**config.mk**
```make
export PLATFORM = asap7
export DESIGN_NAME = obi_tmr_voter
export DESIGN_NICKNAME = d
export VERILOG_FILES = /design/src/rtl/obi_tmr_voter.sv
export SDC_FILE = /design/constraint.sdc
export NUM_CORES = 1
export LEC_CHECK = 0
export BUFFER_PORTS_ARGS = -buffer_cell BUFx2_ASAP7_75t_R
export CAP_MARGIN = 20
export CORE_AREA = 2 2 20.6 20.8
export CORNER = WC
export DETAILED_ROUTE_END_ITERATION = 8
export DIE_AREA = 0 0 22.6 22.8
export PLACE_DENSITY_LB_ADDON = 0.12
export SKIP_LAST_GASP = 1
export SYNTH_ARGS = -nofsm -noshare
export SYNTH_HDL_FRONTEND = slang
export SYNTH_SLANG_ARGS = --single-unit
```
**constraint.sdc**
```tcl
# times in ps, capacitances in fF
create_clock -name clk_i -period 590 [get_ports clk_i]
set_input_delay 118 -clock clk_i [delete_from_list [all_inputs] [get_ports clk_i]]
set_output_delay 118 -clock clk_i [all_outputs]
set_load 2 [all_outputs]
```
**src/rtl/obi_tmr_voter.sv**
```systemverilog
// ---------------------------------------------------------------------------
// obi_tmr_voter
//
// Purpose:
//   Majority voter for the data OBI path of a triple-core lockstep system.
//   The three per-core requests are voted bit-wise. The voted request is
//   forwarded to a single OBI master port. The bus response is broadcast
//   back to all three cores. Cores that disagree with the vote are flagged.
//   A fatal flag is raised when a request is pending with no majority.
//
// Ports:
//   clk_i        clock
//   rst_ni       asynchronous active-low reset
//   core_req_i   data requests from cores 0..2
//   core_resp_o  responses broadcast to cores 0..2
//   bus_req_o    voted request toward the bus (registered)
//   bus_resp_i   bus response
//   err_cnt_o    per-core saturating mismatch counters (optional feature)
//   mismatch_o   sticky per-core disagreement flags
//   fatal_o      sticky no-majority flag
//   clear_i      synchronous clear of flags and counters
//
// Optional feature:
//   Define TMR_VOTER_ERR_CNT_EN to add err_cnt_o and the per-core
//   saturating counters of width ERR_CNT_WIDTH.
// ---------------------------------------------------------------------------

package obi_tmr_pkg;

    typedef struct packed {
        logic        req;
        logic        we;
        logic [3:0]  be;
        logic [31:0] addr;
        logic [31:0] wdata;
    } obi_req_t;

    typedef struct packed {
        logic        gnt;
        logic        rvalid;
        logic [31:0] rdata;
    } obi_resp_t;

endpackage

module obi_tmr_voter
    import obi_tmr_pkg::*;
#(
    parameter int unsigned ERR_CNT_WIDTH = 8
) (
    input  logic                              clk_i,
    input  logic                              rst_ni,
    input  obi_req_t  [2:0]                   core_req_i,
    output obi_resp_t [2:0]                   core_resp_o,
    output obi_req_t                          bus_req_o,
    input  obi_resp_t                         bus_resp_i,
`ifdef TMR_VOTER_ERR_CNT_EN
    output logic      [2:0][ERR_CNT_WIDTH-1:0] err_cnt_o,
`endif
    output logic      [2:0]                   mismatch_o,
    output logic                              fatal_o,
    input  logic                              clear_i
);

    typedef enum logic [1:0] {
        IDLE,
        REQ,
        RESP
    } state_e;

    localparam int unsigned ReqBits = $bits(obi_req_t);

    state_e               state_q;
    obi_req_t             hold_q;
    obi_req_t             vote;
    logic [ReqBits-1:0]   bundle0;
    logic [ReqBits-1:0]   bundle1;
    logic [ReqBits-1:0]   bundle2;
    logic                 majority;
    logic [2:0]           disagree;
    logic                 sample;
    logic [2:0]           mismatch_q;
    logic                 fatal_q;

    assign bundle0 = core_req_i[0];
    assign bundle1 = core_req_i[1];
    assign bundle2 = core_req_i[2];

    // Bit-wise 2-of-3 vote over the whole request bundle. A majority exists
    // as soon as any two cores present identical bundles.
    always_comb begin
        vote     = obi_req_t'((bundle0 & bundle1) | (bundle0 & bundle2) | (bundle1 & bundle2));
        majority = (bundle0 == bundle1) || (bundle0 == bundle2) || (bundle1 == bundle2);
        for (int k = 0; k < 3; k++) begin
            disagree[k] = (core_req_i[k] != vote);
        end
    end

    // Disagreements only count when a new request is being accepted from
    // IDLE; during REQ/RESP the cores are free to move on.
    assign sample = (state_q == IDLE) && vote.req;

    // Transaction FSM. The hold register is also the registered bus request:
    // its req bit is set on capture and dropped on gnt, so bus_req_o.req is
    // high exactly while in REQ.
    always_ff @(posedge clk_i or negedge rst_ni) begin
        if (!rst_ni) begin
            state_q <= IDLE;
            hold_q  <= '0;
        end else begin
            case (state_q)
                IDLE: begin
                    if (vote.req && majority) begin
                        hold_q  <= vote;
                        state_q <= REQ;
                    end
                end
                REQ: begin
                    if (bus_resp_i.gnt) begin
                        hold_q.req <= 1'b0;
                        state_q    <= RESP;
                    end
                end
                RESP: begin
                    if (bus_resp_i.rvalid) begin
                        state_q <= IDLE;
                    end
                end
                default: begin
                    state_q <= IDLE;
                end
            endcase
        end
    end

    // Sticky error flags; clear wins over a set in the same cycle.
    always_ff @(posedge clk_i or negedge rst_ni) begin
        if (!rst_ni) begin
            mismatch_q <= '0;
            fatal_q    <= 1'b0;
        end else if (clear_i) begin
            mismatch_q <= '0;
            fatal_q    <= 1'b0;
        end else if (sample) begin
            mismatch_q <= mismatch_q | disagree;
            if (!majority) begin
                fatal_q <= 1'b1;
            end
        end
    end

`ifdef TMR_VOTER_ERR_CNT_EN
    logic [2:0][ERR_CNT_WIDTH-1:0] err_cnt_q;

    // Per-core saturating counters. A no-majority request charges all
    // three cores since none of them can be trusted.
    always_ff @(posedge clk_i or negedge rst_ni) begin
        if (!rst_ni) begin
            err_cnt_q <= '0;
        end else if (clear_i) begin
            err_cnt_q <= '0;
        end else if (sample) begin
            for (int k = 0; k < 3; k++) begin
                if ((!majority || disagree[k]) && (err_cnt_q[k] != {ERR_CNT_WIDTH{1'b1}})) begin
                    err_cnt_q[k] <= err_cnt_q[k] + 1'b1;
                end
            end
        end
    end

    assign err_cnt_o = err_cnt_q;
`else
    // Without the counters the width parameter has no consumer.
    if (ERR_CNT_WIDTH == 0) begin : g_no_counters
    end
`endif

    // Response broadcast: handshakes are only forwarded in the state that
    // expects them, so stray gnt/rvalid never reach the cores.
    always_comb begin
        for (int k = 0; k < 3; k++) begin
            core_resp_o[k].gnt    = (state_q == REQ)  && bus_resp_i.gnt;
            core_resp_o[k].rvalid = (state_q == RESP) && bus_resp_i.rvalid;
            core_resp_o[k].rdata  = bus_resp_i.rdata;
        end
    end

    assign bus_req_o  = hold_q;
    assign mismatch_o = mismatch_q;
    assign fatal_o    = fatal_q;

endmodule

```
**asap7_excerpts/config.mk**
```make
# Some lines of asap7/config.mk
# A value set with ?= is a default, which the design's own settings replace.
export DONT_USE_CELLS          = *x1p*_ASAP7* *xp*_ASAP7*
export DONT_USE_CELLS          += SDF* ICG*
export PLACE_DENSITY ?= 0.60
export MIN_ROUTING_LAYER       ?= M2
export MIN_CLK_ROUTING_LAYER   ?= M4
export MAX_ROUTING_LAYER       ?= M7
```
**asap7_excerpts/tech.lef**
```lef
# Some lines of asap7/lef/asap7_tech_1x_201209.lef
LAYER M1
  TYPE ROUTING ;
  DIRECTION VERTICAL ;
  PITCH 0.036 ;
  WIDTH 0.018 ;
END M1
LAYER M2
  TYPE ROUTING ;
  DIRECTION HORIZONTAL ;
  WIDTH 0.018 ;
  PITCH 0.045 0.036 ;
END M2
LAYER M3
  TYPE ROUTING ;
  DIRECTION VERTICAL ;
  PITCH 0.036 ;
  WIDTH 0.018 ;
END M3
LAYER M4
  TYPE ROUTING ;
  DIRECTION HORIZONTAL ;
  PITCH 0.048 ;
  WIDTH 0.024 ;
END M4
LAYER M5
  TYPE ROUTING ;
  DIRECTION VERTICAL ;
  PITCH 0.048 ;
  WIDTH 0.024 ;
END M5
LAYER M6
  TYPE ROUTING ;
  DIRECTION HORIZONTAL ;
  PITCH 0.064 ;
  WIDTH 0.032 ;
END M6
LAYER M7
  TYPE ROUTING ;
  DIRECTION VERTICAL ;
  PITCH 0.064 ;
  WIDTH 0.032 ;
  TYPE ROUTING ;
  DIRECTION VERTICAL ;
END M7
# Some lines of asap7/lef/asap7sc7p5t_28_R_1x_220121a.lef
SITE asap7sc7p5t
  CLASS CORE ;
  SIZE 0.054 BY 0.270 ;
END asap7sc7p5t
```
**asap7_excerpts/setRC.tcl**
```tcl
# Some lines of asap7/setRC.tcl
# Resistance in kohm and capacitance in fF, per um of wire. Final timing uses extracted values instead.
set_layer_rc -layer M2 -resistance 4.62311E-02 -capacitance 1.84542E-01
set_layer_rc -layer M3 -resistance 3.63251E-02 -capacitance 1.53955E-01
set_layer_rc -layer M4 -resistance 2.03083E-02 -capacitance 1.89434E-01
set_layer_rc -layer M5 -resistance 1.93005E-02 -capacitance 1.71593E-01
set_layer_rc -layer M6 -resistance 1.18619E-02 -capacitance 1.76146E-01
set_layer_rc -layer M7 -resistance 1.25311E-02 -capacitance 1.47030E-01
set_wire_rc -signal -resistance 3.23151E-02 -capacitance 1.73323E-01
set_wire_rc -clock -resistance 5.13971E-02 -capacitance 1.44549E-01
```
**asap7_excerpts/cells.lib**
```liberty
/* Excerpt of the cell library that the flow read, with its values unchanged. Cells: for some kinds
   of gate, the type with the most instances after synthesis. It also covers part of the worst setup
   path after synthesis. Delay tables are given for some arcs of that path, cut to the rows and
   columns near its slews and loads. Of an arc's conditions, only those that set its delay on the
   path are kept. Further tables are examples, with their first few index points only. All files
   have the units and conditions of the first. Everything else is left out. */
/* asap7/lib/NLDM/asap7sc7p5t_AO_RVT_SS_nldm_211120.lib.gz */
library (asap7sc7p5t_AO_RVT_SS_nldm_211120) {
  delay_model : table_lookup;
  capacitive_load_unit (1,ff);
  leakage_power_unit : "1pW";
  time_unit : "1ps";
  voltage_unit : "1V";
  nom_temperature : 100;
  nom_voltage : 0.63;
  operating_conditions (PVT_0P63V_100C) {
    process : 1;
    temperature : 100;
    voltage : 0.63;
  }
  lu_table_template (delay_template_7x7_x1) {
    variable_1 : input_net_transition;
    variable_2 : total_output_net_capacitance;
  }
  cell (AO31x2_ASAP7_75t_R) {
    area : 0.23328;
    pin (Y) {
      direction : output;
      function : "(A1 * A2 * A3) + (B)";
      timing () {
        related_pin : "A3";
        timing_sense : positive_unate;
        timing_type : combinational;
        cell_fall (delay_template_7x7_x1) {
          index_1 ("10, 20, 40");
          index_2 ("2.88, 5.76");
          values ( \
            "35.9049, 43.8496", \
            "38.491, 46.4434", \
            "43.3388, 51.314" \
          );
        }
      }
    }
    pin (A1) {
      direction : input;
      capacitance : 1.02485;
    }
    pin (A2) {
      direction : input;
      capacitance : 0.952211;
    }
    pin (A3) {
      direction : input;
      capacitance : 0.942882;
    }
    pin (B) {
      direction : input;
      capacitance : 0.85922;
    }
  }
}
/* asap7/lib/NLDM/asap7sc7p5t_INVBUF_RVT_SS_nldm_220122.lib.gz */
library (asap7sc7p5t_INVBUF_RVT_SS_nldm_211120) {
  lu_table_template (delay_template_7x7_x1) {
    variable_1 : input_net_transition;
    variable_2 : total_output_net_capacitance;
  }
  cell (BUFx2_ASAP7_75t_R) {
    area : 0.0729;
    leakage_power () {
      value : 1885.9;
    }
    pin (Y) {
      direction : output;
      function : "A";
    }
    pin (A) {
      direction : input;
      capacitance : 0.5065;
    }
  }
  cell (BUFx3_ASAP7_75t_R) {
    area : 0.08748;
    pin (Y) {
      direction : output;
      function : "A";
      timing () {
        related_pin : "A";
        timing_sense : positive_unate;
        timing_type : combinational;
        cell_fall (delay_template_7x7_x1) {
          index_1 ("5, 10, 20");
          index_2 ("1.44, 2.88, 5.76, 11.52");
          values ( \
            "24.8193, 28.1881, 33.8516, 43.8214", \
            "26.432, 29.8185, 35.4588, 45.4512", \
            "30.0864, 33.4763, 39.1304, 49.1311" \
          );
        }
      }
    }
    pin (A) {
      direction : input;
      capacitance : 0.587707;
    }
  }
  cell (INVx1_ASAP7_75t_R) {
    area : 0.04374;
    leakage_power () {
      value : 707.158;
    }
    pin (Y) {
      direction : output;
      function : "!A";
    }
    pin (A) {
      direction : input;
      capacitance : 0.578766;
    }
  }
}
/* asap7/lib/NLDM/asap7sc7p5t_OA_RVT_SS_nldm_211120.lib.gz */
library (asap7sc7p5t_OA_RVT_SS_nldm_211120) {
  lu_table_template (delay_template_7x7_x1) {
    variable_1 : input_net_transition;
    variable_2 : total_output_net_capacitance;
  }
  cell (OA21x2_ASAP7_75t_R) {
    area : 0.10206;
    pin (Y) {
      direction : output;
      function : "(A1 * B) + (A2 * B)";
      timing () {
        related_pin : "B";
        timing_sense : positive_unate;
        timing_type : combinational;
        when : "(A1 * !A2)";
        cell_rise (delay_template_7x7_x1) {
          index_1 ("20, 40");
          index_2 ("1.44, 2.88");
          values ( \
            "35.238, 41.0318", \
            "40.1875, 45.9779" \
          );
        }
      }
    }
    pin (A1) {
      direction : input;
      capacitance : 0.513005;
    }
    pin (A2) {
      direction : input;
      capacitance : 0.542924;
    }
    pin (B) {
      direction : input;
      capacitance : 0.531608;
    }
  }
}
/* asap7/lib/NLDM/asap7sc7p5t_SIMPLE_RVT_SS_nldm_211120.lib.gz */
library (asap7sc7p5t_SIMPLE_RVT_SS_nldm_211120) {
  lu_table_template (delay_template_7x7_x1) {
    variable_1 : input_net_transition;
    variable_2 : total_output_net_capacitance;
  }
  power_lut_template (power_template_7x7_x1) {
    variable_1 : input_transition_time;
    variable_2 : total_output_net_capacitance;
  }
  cell (AND3x1_ASAP7_75t_R) {
    area : 0.08748;
    leakage_power () {
      value : 1507.8;
    }
    pin (Y) {
      direction : output;
      function : "(A * B * C)";
    }
    pin (A) {
      direction : input;
      capacitance : 0.548668;
    }
    pin (B) {
      direction : input;
      capacitance : 0.511133;
    }
    pin (C) {
      direction : input;
      capacitance : 0.510343;
    }
  }
  cell (NAND2x1_ASAP7_75t_R) {
    area : 0.08748;
    pin (Y) {
      direction : output;
      function : "(!A) + (!B)";
      timing () {
        related_pin : "B";
        timing_sense : negative_unate;
        timing_type : combinational;
        cell_rise (delay_template_7x7_x1) {
          index_1 ("20, 40, 80");
          index_2 ("0.72, 1.44");
          values ( \
            "17.548, 22.3197", \
            "23.1055, 29.3877", \
            "30.7731, 39.3122" \
          );
        }
      }
    }
    pin (A) {
      direction : input;
      capacitance : 0.924899;
    }
    pin (B) {
      direction : input;
      capacitance : 0.924444;
    }
  }
  cell (OR3x1_ASAP7_75t_R) {
    area : 0.08748;
    leakage_power () {
      value : 1201.74;
    }
    pin (Y) {
      direction : output;
      function : "(A) + (B) + (C)";
      internal_power () {
        related_pin : "C";
        rise_power (power_template_7x7_x1) {
          index_1 ("5, 10, 20");
          index_2 ("0.72, 1.44");
          values ( \
            "0.078748, 0.0815725", \
            "0.077174, 0.0799994", \
            "0.0733139, 0.0756921" \
          );
        }
      }
    }
    pin (A) {
      direction : input;
      capacitance : 0.549179;
    }
    pin (B) {
      direction : input;
      capacitance : 0.510903;
    }
    pin (C) {
      direction : input;
      capacitance : 0.511424;
    }
  }
  cell (OR4x1_ASAP7_75t_R) {
    area : 0.10206;
    pin (Y) {
      direction : output;
      function : "(A) + (B) + (C) + (D)";
      timing () {
        related_pin : "C";
        timing_sense : positive_unate;
        timing_type : combinational;
        cell_fall (delay_template_7x7_x1) {
          index_1 ("10, 20, 40");
          index_2 ("0.72, 1.44, 2.88");
          values ( \
            "56.8317, 63.1459, 73.2411", \
            "58.7006, 65.0076, 75.1061", \
            "62.1578, 68.4598, 78.5703" \
          );
        }
      }
    }
    pin (A) {
      direction : input;
      capacitance : 0.553988;
    }
    pin (B) {
      direction : input;
      capacitance : 0.50988;
    }
    pin (C) {
      direction : input;
      capacitance : 0.505853;
    }
    pin (D) {
      direction : input;
      capacitance : 0.524946;
    }
  }
  cell (XOR2x2_ASAP7_75t_R) {
    area : 0.16038;
    leakage_power () {
      value : 3291.53;
    }
    pin (Y) {
      direction : output;
      function : "(A * !B) + (!A * B)";
      timing () {
        related_pin : "A";
        timing_sense : positive_unate;
        timing_type : combinational;
        when : "!B";
        cell_fall (delay_template_7x7_x1) {
          index_1 ("20, 40");
          index_2 ("1.44, 2.88");
          values ( \
            "43.9556, 49.5256", \
            "50.4115, 55.9178" \
          );
        }
      }
      internal_power () {
        related_pin : "B";
        when : "!A";
        rise_power (power_template_7x7_x1) {
          index_1 ("5, 10");
          index_2 ("1.44, 2.88");
          values ( \
            "0.156537, 0.161325", \
            "0.155576, 0.160171" \
          );
        }
      }
    }
    pin (A) {
      direction : input;
      capacitance : 0.847255;
    }
    pin (B) {
      direction : input;
      capacitance : 0.901156;
    }
  }
}
```
# Yosys cells after proc, flatten, opt, wreduce, memory -nomap -nowiden
# Cells that the tools add are included.
[classes]
n_reduce_logical = 13
bitwise = 6
mux = 12
n_eq_ne = 12
[ops]
columns = ["operator", "n"]
rows = [
  ["70-bit AND", 3],
  ["70-bit == test", 3],
  ["70-bit != test", 3],
  ["70-bit bitwise OR", 2],
  ["70-bit 2-to-1 mux", 1],
  ["2-bit 2-to-1 mux", 3],
  ["3-bit 2-to-1 mux", 2],
  ["2-bit != test (second input constant)", 3],
  ["2-bit case mux with 3 select lines", 1],
  ["3-bit AND reduction", 2],
  ["1-bit logical AND", 4],
  ["1-bit 2-to-1 mux", 4],
  ["2-bit AND reduction", 2],
  ["2-bit nonzero test", 2],
  ["3-bit bitwise OR", 1],
  ["2-bit by 1-bit == test with 1-bit output (second input constant)", 1],
  ["2-bit == test (second input constant)", 1],
  ["2-bit zero test", 1],
  ["1-bit logical OR", 2],
  ["2-bit by 1-bit != test with 1-bit output (second input constant)", 1],
  ["1-bit case mux with 2 select lines", 1],
]
[totals]
ff_bits = 76
output_inout_bits = 176
input_bits = 247
word_cells = 51

# Logic depth before layout (Yosys ltp)
[depth]
ltp_word = 7
ltp_mapped = 11
depth_no_buf = 8

# Worst setup path before layout
# Ideal clock, no wire load.
[synth_timing]
kind = "input to register"
start = "input core_req_i[186] (netlist bit)"
end = "register hold_q (netlist bit bus_req_o[13])"
t_arrival_ps = 610.8
required_ps = 555.9
setup_ps = 34.1
n_path_buf = 3
slack_ps = -54.9
stages = 11
path_cell_list = "BUFx3 XOR2x2 OR4x1 OR5x1 OR4x1 OR5x1 AO31x2 BUFx6f BUFx6f NAND2x1 OA21x2"
[synth_via]
elab_chain_len = 5
elab_cells_between_ends = 6
cone_classes = "eq/ne: 2; reduce/logical: 4"
[synth_rtl]
columns = ["element", "line", "rtl"]
rows = [
  ["from (decl)", "53", "input obi_req_t [2:0] core_req_i,"],
  ["70-bit == test", "93", "majority = (bundle0 == bundle1) || (bundle0 == bundle2) || (bundle1 == bundle2);"],
  ["1-bit logical OR", "93", ""],
  ["1-bit logical OR (*)", "93", ""],
  ["1-bit logical AND (*)", "113", "if (vote.req && majority) begin"],
  ["2-bit AND reduction (no source line) (*)", "n/a", ""],
  ["to (signal assigned)", "114", "hold_q <= vote;"],
  ["to (decl)", "74", "obi_req_t hold_q;"],
]
# Mark *: on every way between the ends. The rest lies on a longest branch, timed or not.
# A chain may end at the register's enable or synchronous reset.

# Worst setup path after layout
[layout_timing]
start = "input core_req_i[152] (netlist bit)"
end = "register hold_q (netlist bit bus_req_o[12])"
[layout_via]
elab_chain_len = 5
elab_cells_between_ends = 10
cone_classes = "eq/ne: 2; bitwise: 4; reduce/logical: 4"
[layout_rtl]
columns = ["element", "line"]
rows = [
  ["70-bit == test", "93"],
  ["1-bit logical OR (2 in a row)", "93"],
  ["1-bit logical AND", "113"],
  ["2-bit AND reduction (no source line)", "n/a"],
]
# Several ways; a longest one is shown, not always the timed one.

# The excerpt's cells in the synthesized netlist
[synth_cells_by_type]
columns = ["cell", "n", "total_area_um2"]
rows = [
  ["INVx1", 293, 12.816],
  ["OR3x1", 159, 13.909],
  ["XOR2x2", 155, 24.859],
  ["BUFx2", 123, 8.967],
  ["AND3x1", 113, 9.885],
  ["OR4x1", 61, 6.226],
  ["NAND2x1", 44, 3.849],
  ["OA21x2", 7, 0.714],
  ["BUFx3", 2, 0.175],
  ["AO31x2", 1, 0.233],
  ["other types (23)", 536, 81.036],
  ["all cells", 1494, 162.669],
]

# Slew, load and delay along the worst setup path after synthesis
# Ideal clock, no wire load.
[synth_path_start]
kind = "input to register"
port_arrival_ps = 118.0
[synth_path_arcs]
columns = ["cell", "arc", "edges", "input_slew_ps", "fanout", "load_cap_fF", "cell_delay_ps"]
rows = [
  ["BUFx3", "A->Y", "fall->fall", 0.0, 8, 4.78, 30.3],
  ["XOR2x2", "A->Y", "fall->fall", 23.4, 1, 0.51, 41.4],
  ["OR4x1", "C->Y", "fall->fall", 14.1, 1, 0.47, 55.4],
  ["OR5x1", "E->Y", "fall->fall", 19.8, 1, 0.55, 72.0],
  ["OR4x1", "A->Y", "fall->fall", 24.3, 1, 0.47, 51.2],
  ["OR5x1", "E->Y", "fall->fall", 19.8, 2, 1.45, 80.9],
  ["AO31x2", "A3->Y", "fall->fall", 34.4, 5, 3.14, 42.7],
  ["BUFx6f", "A->Y", "fall->fall", 22.6, 10, 6.64, 34.0],
  ["BUFx6f", "A->Y", "fall->fall", 18.5, 10, 8.94, 34.8],
  ["NAND2x1", "B->Y", "fall->rise", 22.2, 1, 0.53, 16.9],
  ["OA21x2", "B->Y", "rise->rise", 26.7, 1, 0.53, 33.2],
]
[synth_capture]
t_arrival_ps = 610.8
required_ps = 555.9
slack_ps = -54.9

==> key figures <==
Run status
  • Status: finished with violations
  • Failing checks: setup timing

Timing
  • Final setup violating endpoints: 6
  • Fin. Hold Viols: 0
  • Final WS setup: -5.40 ps
  • RSZ-0062 raised after global routing: no
  • Final Max Slew Viols: 0
  • Clock skew: 6.75 ps
  • Final worst-path cycle share: 101%
  • Fin crit period: 595 ps
  • Setup TNS: -14.4 ps
  • WHS: 19.6 ps
  • Worst Tran Pin Value: 223 ps
  • Fmax: 1.68 GHz
  • Headroom to the max-slew limit: 30.3%

Layout
  • Most common cell after layout, fill and taps aside: BUFx2
  • # fillers: 2168
  • P&R area growth vs syn: 31.1%
  • Layout cell share with drive strength beyond 1: 48.8%
  • # diodes: 0
  • Final Net Count: 2376
  • Most frequent cells in the layout: BUFx2, INVx1, OR3x1

Critical path
  • Data arrival, critical path: 694 ps
  • CP max stage delay: 83 ps
  • Critical path class: input port to register
  • Worst-path maximum fanout: 27
  • Type of origin of the critical path: input port
  • Crit. End Element: register
  • Crit path required time: 689 ps
  • Slowest CP cell: OR5x1
  • CP cell instances: BUFx2, XOR2x2, OR4x1, OR5x1, OR4x1, OR5x1, AO31x2, BUFx6f, BUFx2, AO21x2

Drt
  • Antenna-violating nets left: 0
  • Iter 0 DRT Violations: 665
  • Routed vias/inst: 8.02
  • DRT Wirelength: 7.32 mm
  • Post-DR wirelength/cell: 3.22 um
  • Drt first pass iters: 4
  • Number of remaining DRC errors: 0
  • Via count: 18200

Min path
  • Worst hold path type: input port to register

Synthesis
  • Post-synthesis register bit count: 76
  • Yosys top cell area share: 17.7%
  • Synth unique cells: 33
  • Seq/Total Area, Yosys: 17.7%
  • Gate Count Post-Synth: 1494
  • Synth Area per Inst: 0.109 um^2
  • Mapped Area: 163 um^2
  • Top_reg_cell synth: DFFASRHQNx1
  • Top cells by area, synth: DFFASRHQNx1, XOR2x2, OR3x1, INVx1, AND3x1
  • Yosys top cell by area: DFFASRHQNx1
  • Synth Warn #: 1
  • Share of flip-flops with an asynchronous set or reset: 100%

Die
  • Die height: 22.8 um
  • Starting Density: 47.1%
  • Row count: 69
  • DIE AREA: 515 um^2
  • Core area: 345 um^2
  • Die width: 22.6 um
  • Top Ports: 423

Clock network
  • Cts hold-fix bufs: 0
  • TritonCTS clock tree: built
  • Root Driver: BUFx4
  • Total CTS buffers: 9
  • Post-CTS Resized: 0
  • Clock Tree Buf Depth: 2
  • Worst-path clk slew: 42 ps
  • Latest clock arrival within the worst-skew pair: 102 ps
  • Htree depth: 3
  • Setup repair bufs after CTS: 0
  • Clock Sinks: 76

Flow run
  • Max-cap violations: 0

Place
  • Port bufs: 294
  • Hpwl dp: 6.49 mm
  • GPL Wtd Cong: 0.749

Power
  • Leakage: 2340 nW
  • Switch share: 43.5%
  • Clock share of power: 20.6%
  • Maximum vdd drop: 0.915 mV
  • P_int: 0.000222 W
  • Sw Pwr: 0.000173 W
  • Power density over cell area: 1860 nW/um^2
  • Reg power frac: 17.1%
  • Gate power share: 62.3%

Global route
  • First-pass GRT wire length: 9.95 mm
  • Vias in the first global route: 15700
  • Global route overflow: 0
  • Largest net degree at the start of global routing: 44
  • All-Layer GR Usage: 16.2%
## flip-flops by register name, indices dropped and copies added (netlist names)
register and cells:
bus_req_o 70, fatal_o 1, mismatch_o 3, state_q 2
## area by class of cell
class	count	area, um^2	area share, %
tie cells	76	3.32	1.56
well taps	138	4.02	1.89
inverters	293	12.8	6.01
clock buffers	10	1.09	0.513
repair buffers	678	50.9	23.9
flip-flops and latches	76	28.8	13.5
clock inverters	6	0.773	0.362
multi-input cells	995	112	52.3
## logic make-up after synthesis
family / synth area share [%]
buffers and inverters: 13.8
and+or+nand+nor: 31.4
AOI/OAI and AO/OA: 16.1
DFF: 17.7
other: 0.0269
xor gates and xnor gates: 15.3
adders and majority gates: 5.65
## synth_stat cells (all sizes together), types with 2 or more instances
library cell	instances
OR3	159
AND5	9
BUF	129
AND4	21
AO32	10
NAND2	44
DFFASRHQN	76
AND2	24
NOR2	71
OA211	2
OR2	2
OA21	7
OA33	30
AO22	29
AOI21	5
OR4	61
AO33	26
OAI21	4
AO221	19
NAND3	2
MAJ	70
INV	293
AND3	113
AO21	85
OR5	45
XOR2	155
## power by group through the flow
stage	Sequential (W)	Clock, W	Combinational, W
2_1_floorplan	0.0000704	0	0.000143
3_3_place_gp	0.0000704	0	0.000240
3_5_place_dp	0.0000704	0	0.000240
4_1_cts	0.0000681	0.0000824	0.000241
5_1_grt	0.0000681	0.0000867	0.000252
6_report	0.0000681	0.0000820	0.000248
## metal layers
metal	vias up	GRT usage (%)	routed length (um)
M6	2	0.538	37
M2	9306	31.5	2120
M5	46	9.51	706
M4	488	9.57	1330
M7	-	0	0
M1	6404	-	-
M3	1967	29.4	3120
## worst max-delay path: cells and delay by family
family / cells / cell delay, ps
xor gates and xnor gates: 1 / 48
buffers and inverters: 3 / 131
and+or+nand+nor: 4 / 285
AOI/OAI and AO/OA: 2 / 96
## per-stage QoR
stage          util (%)  std cells  instance area, um^2  setup WS [ps]  total power (W)
3_5_place_dp       61.3       2256                  211          -97.5         0.000311
3_3_place_gp       61.3       2256                  211          -95.2         0.000310
5_1_grt            61.8       2272                  213           4.04         0.000407
2_1_floorplan         -       1569                  167          -21.7         0.000214
4_1_cts            61.8       2272                  213           11.2         0.000392
6_report           61.8       2272                  213          -5.40         0.000398
## path summary, 6_finish.rpt
check                                      from            end  slack [ps]  cells past startpoint
worst max-delay path            core_req_i[152]  bus_req_o[12]          -5                     10
worst min-delay path                    clear_i  mismatch_o[1]          20                      2
worst max register to register       state_q[0]  mismatch_o[0]         111                      6
worst min register to register    bus_req_o[69]  bus_req_o[69]          83                      1
max in group asynchronous                rst_ni  bus_req_o[53]         417                      2
min in group asynchronous                rst_ni  bus_req_o[14]          28                      1
Power figures use the tool's default switching activity.
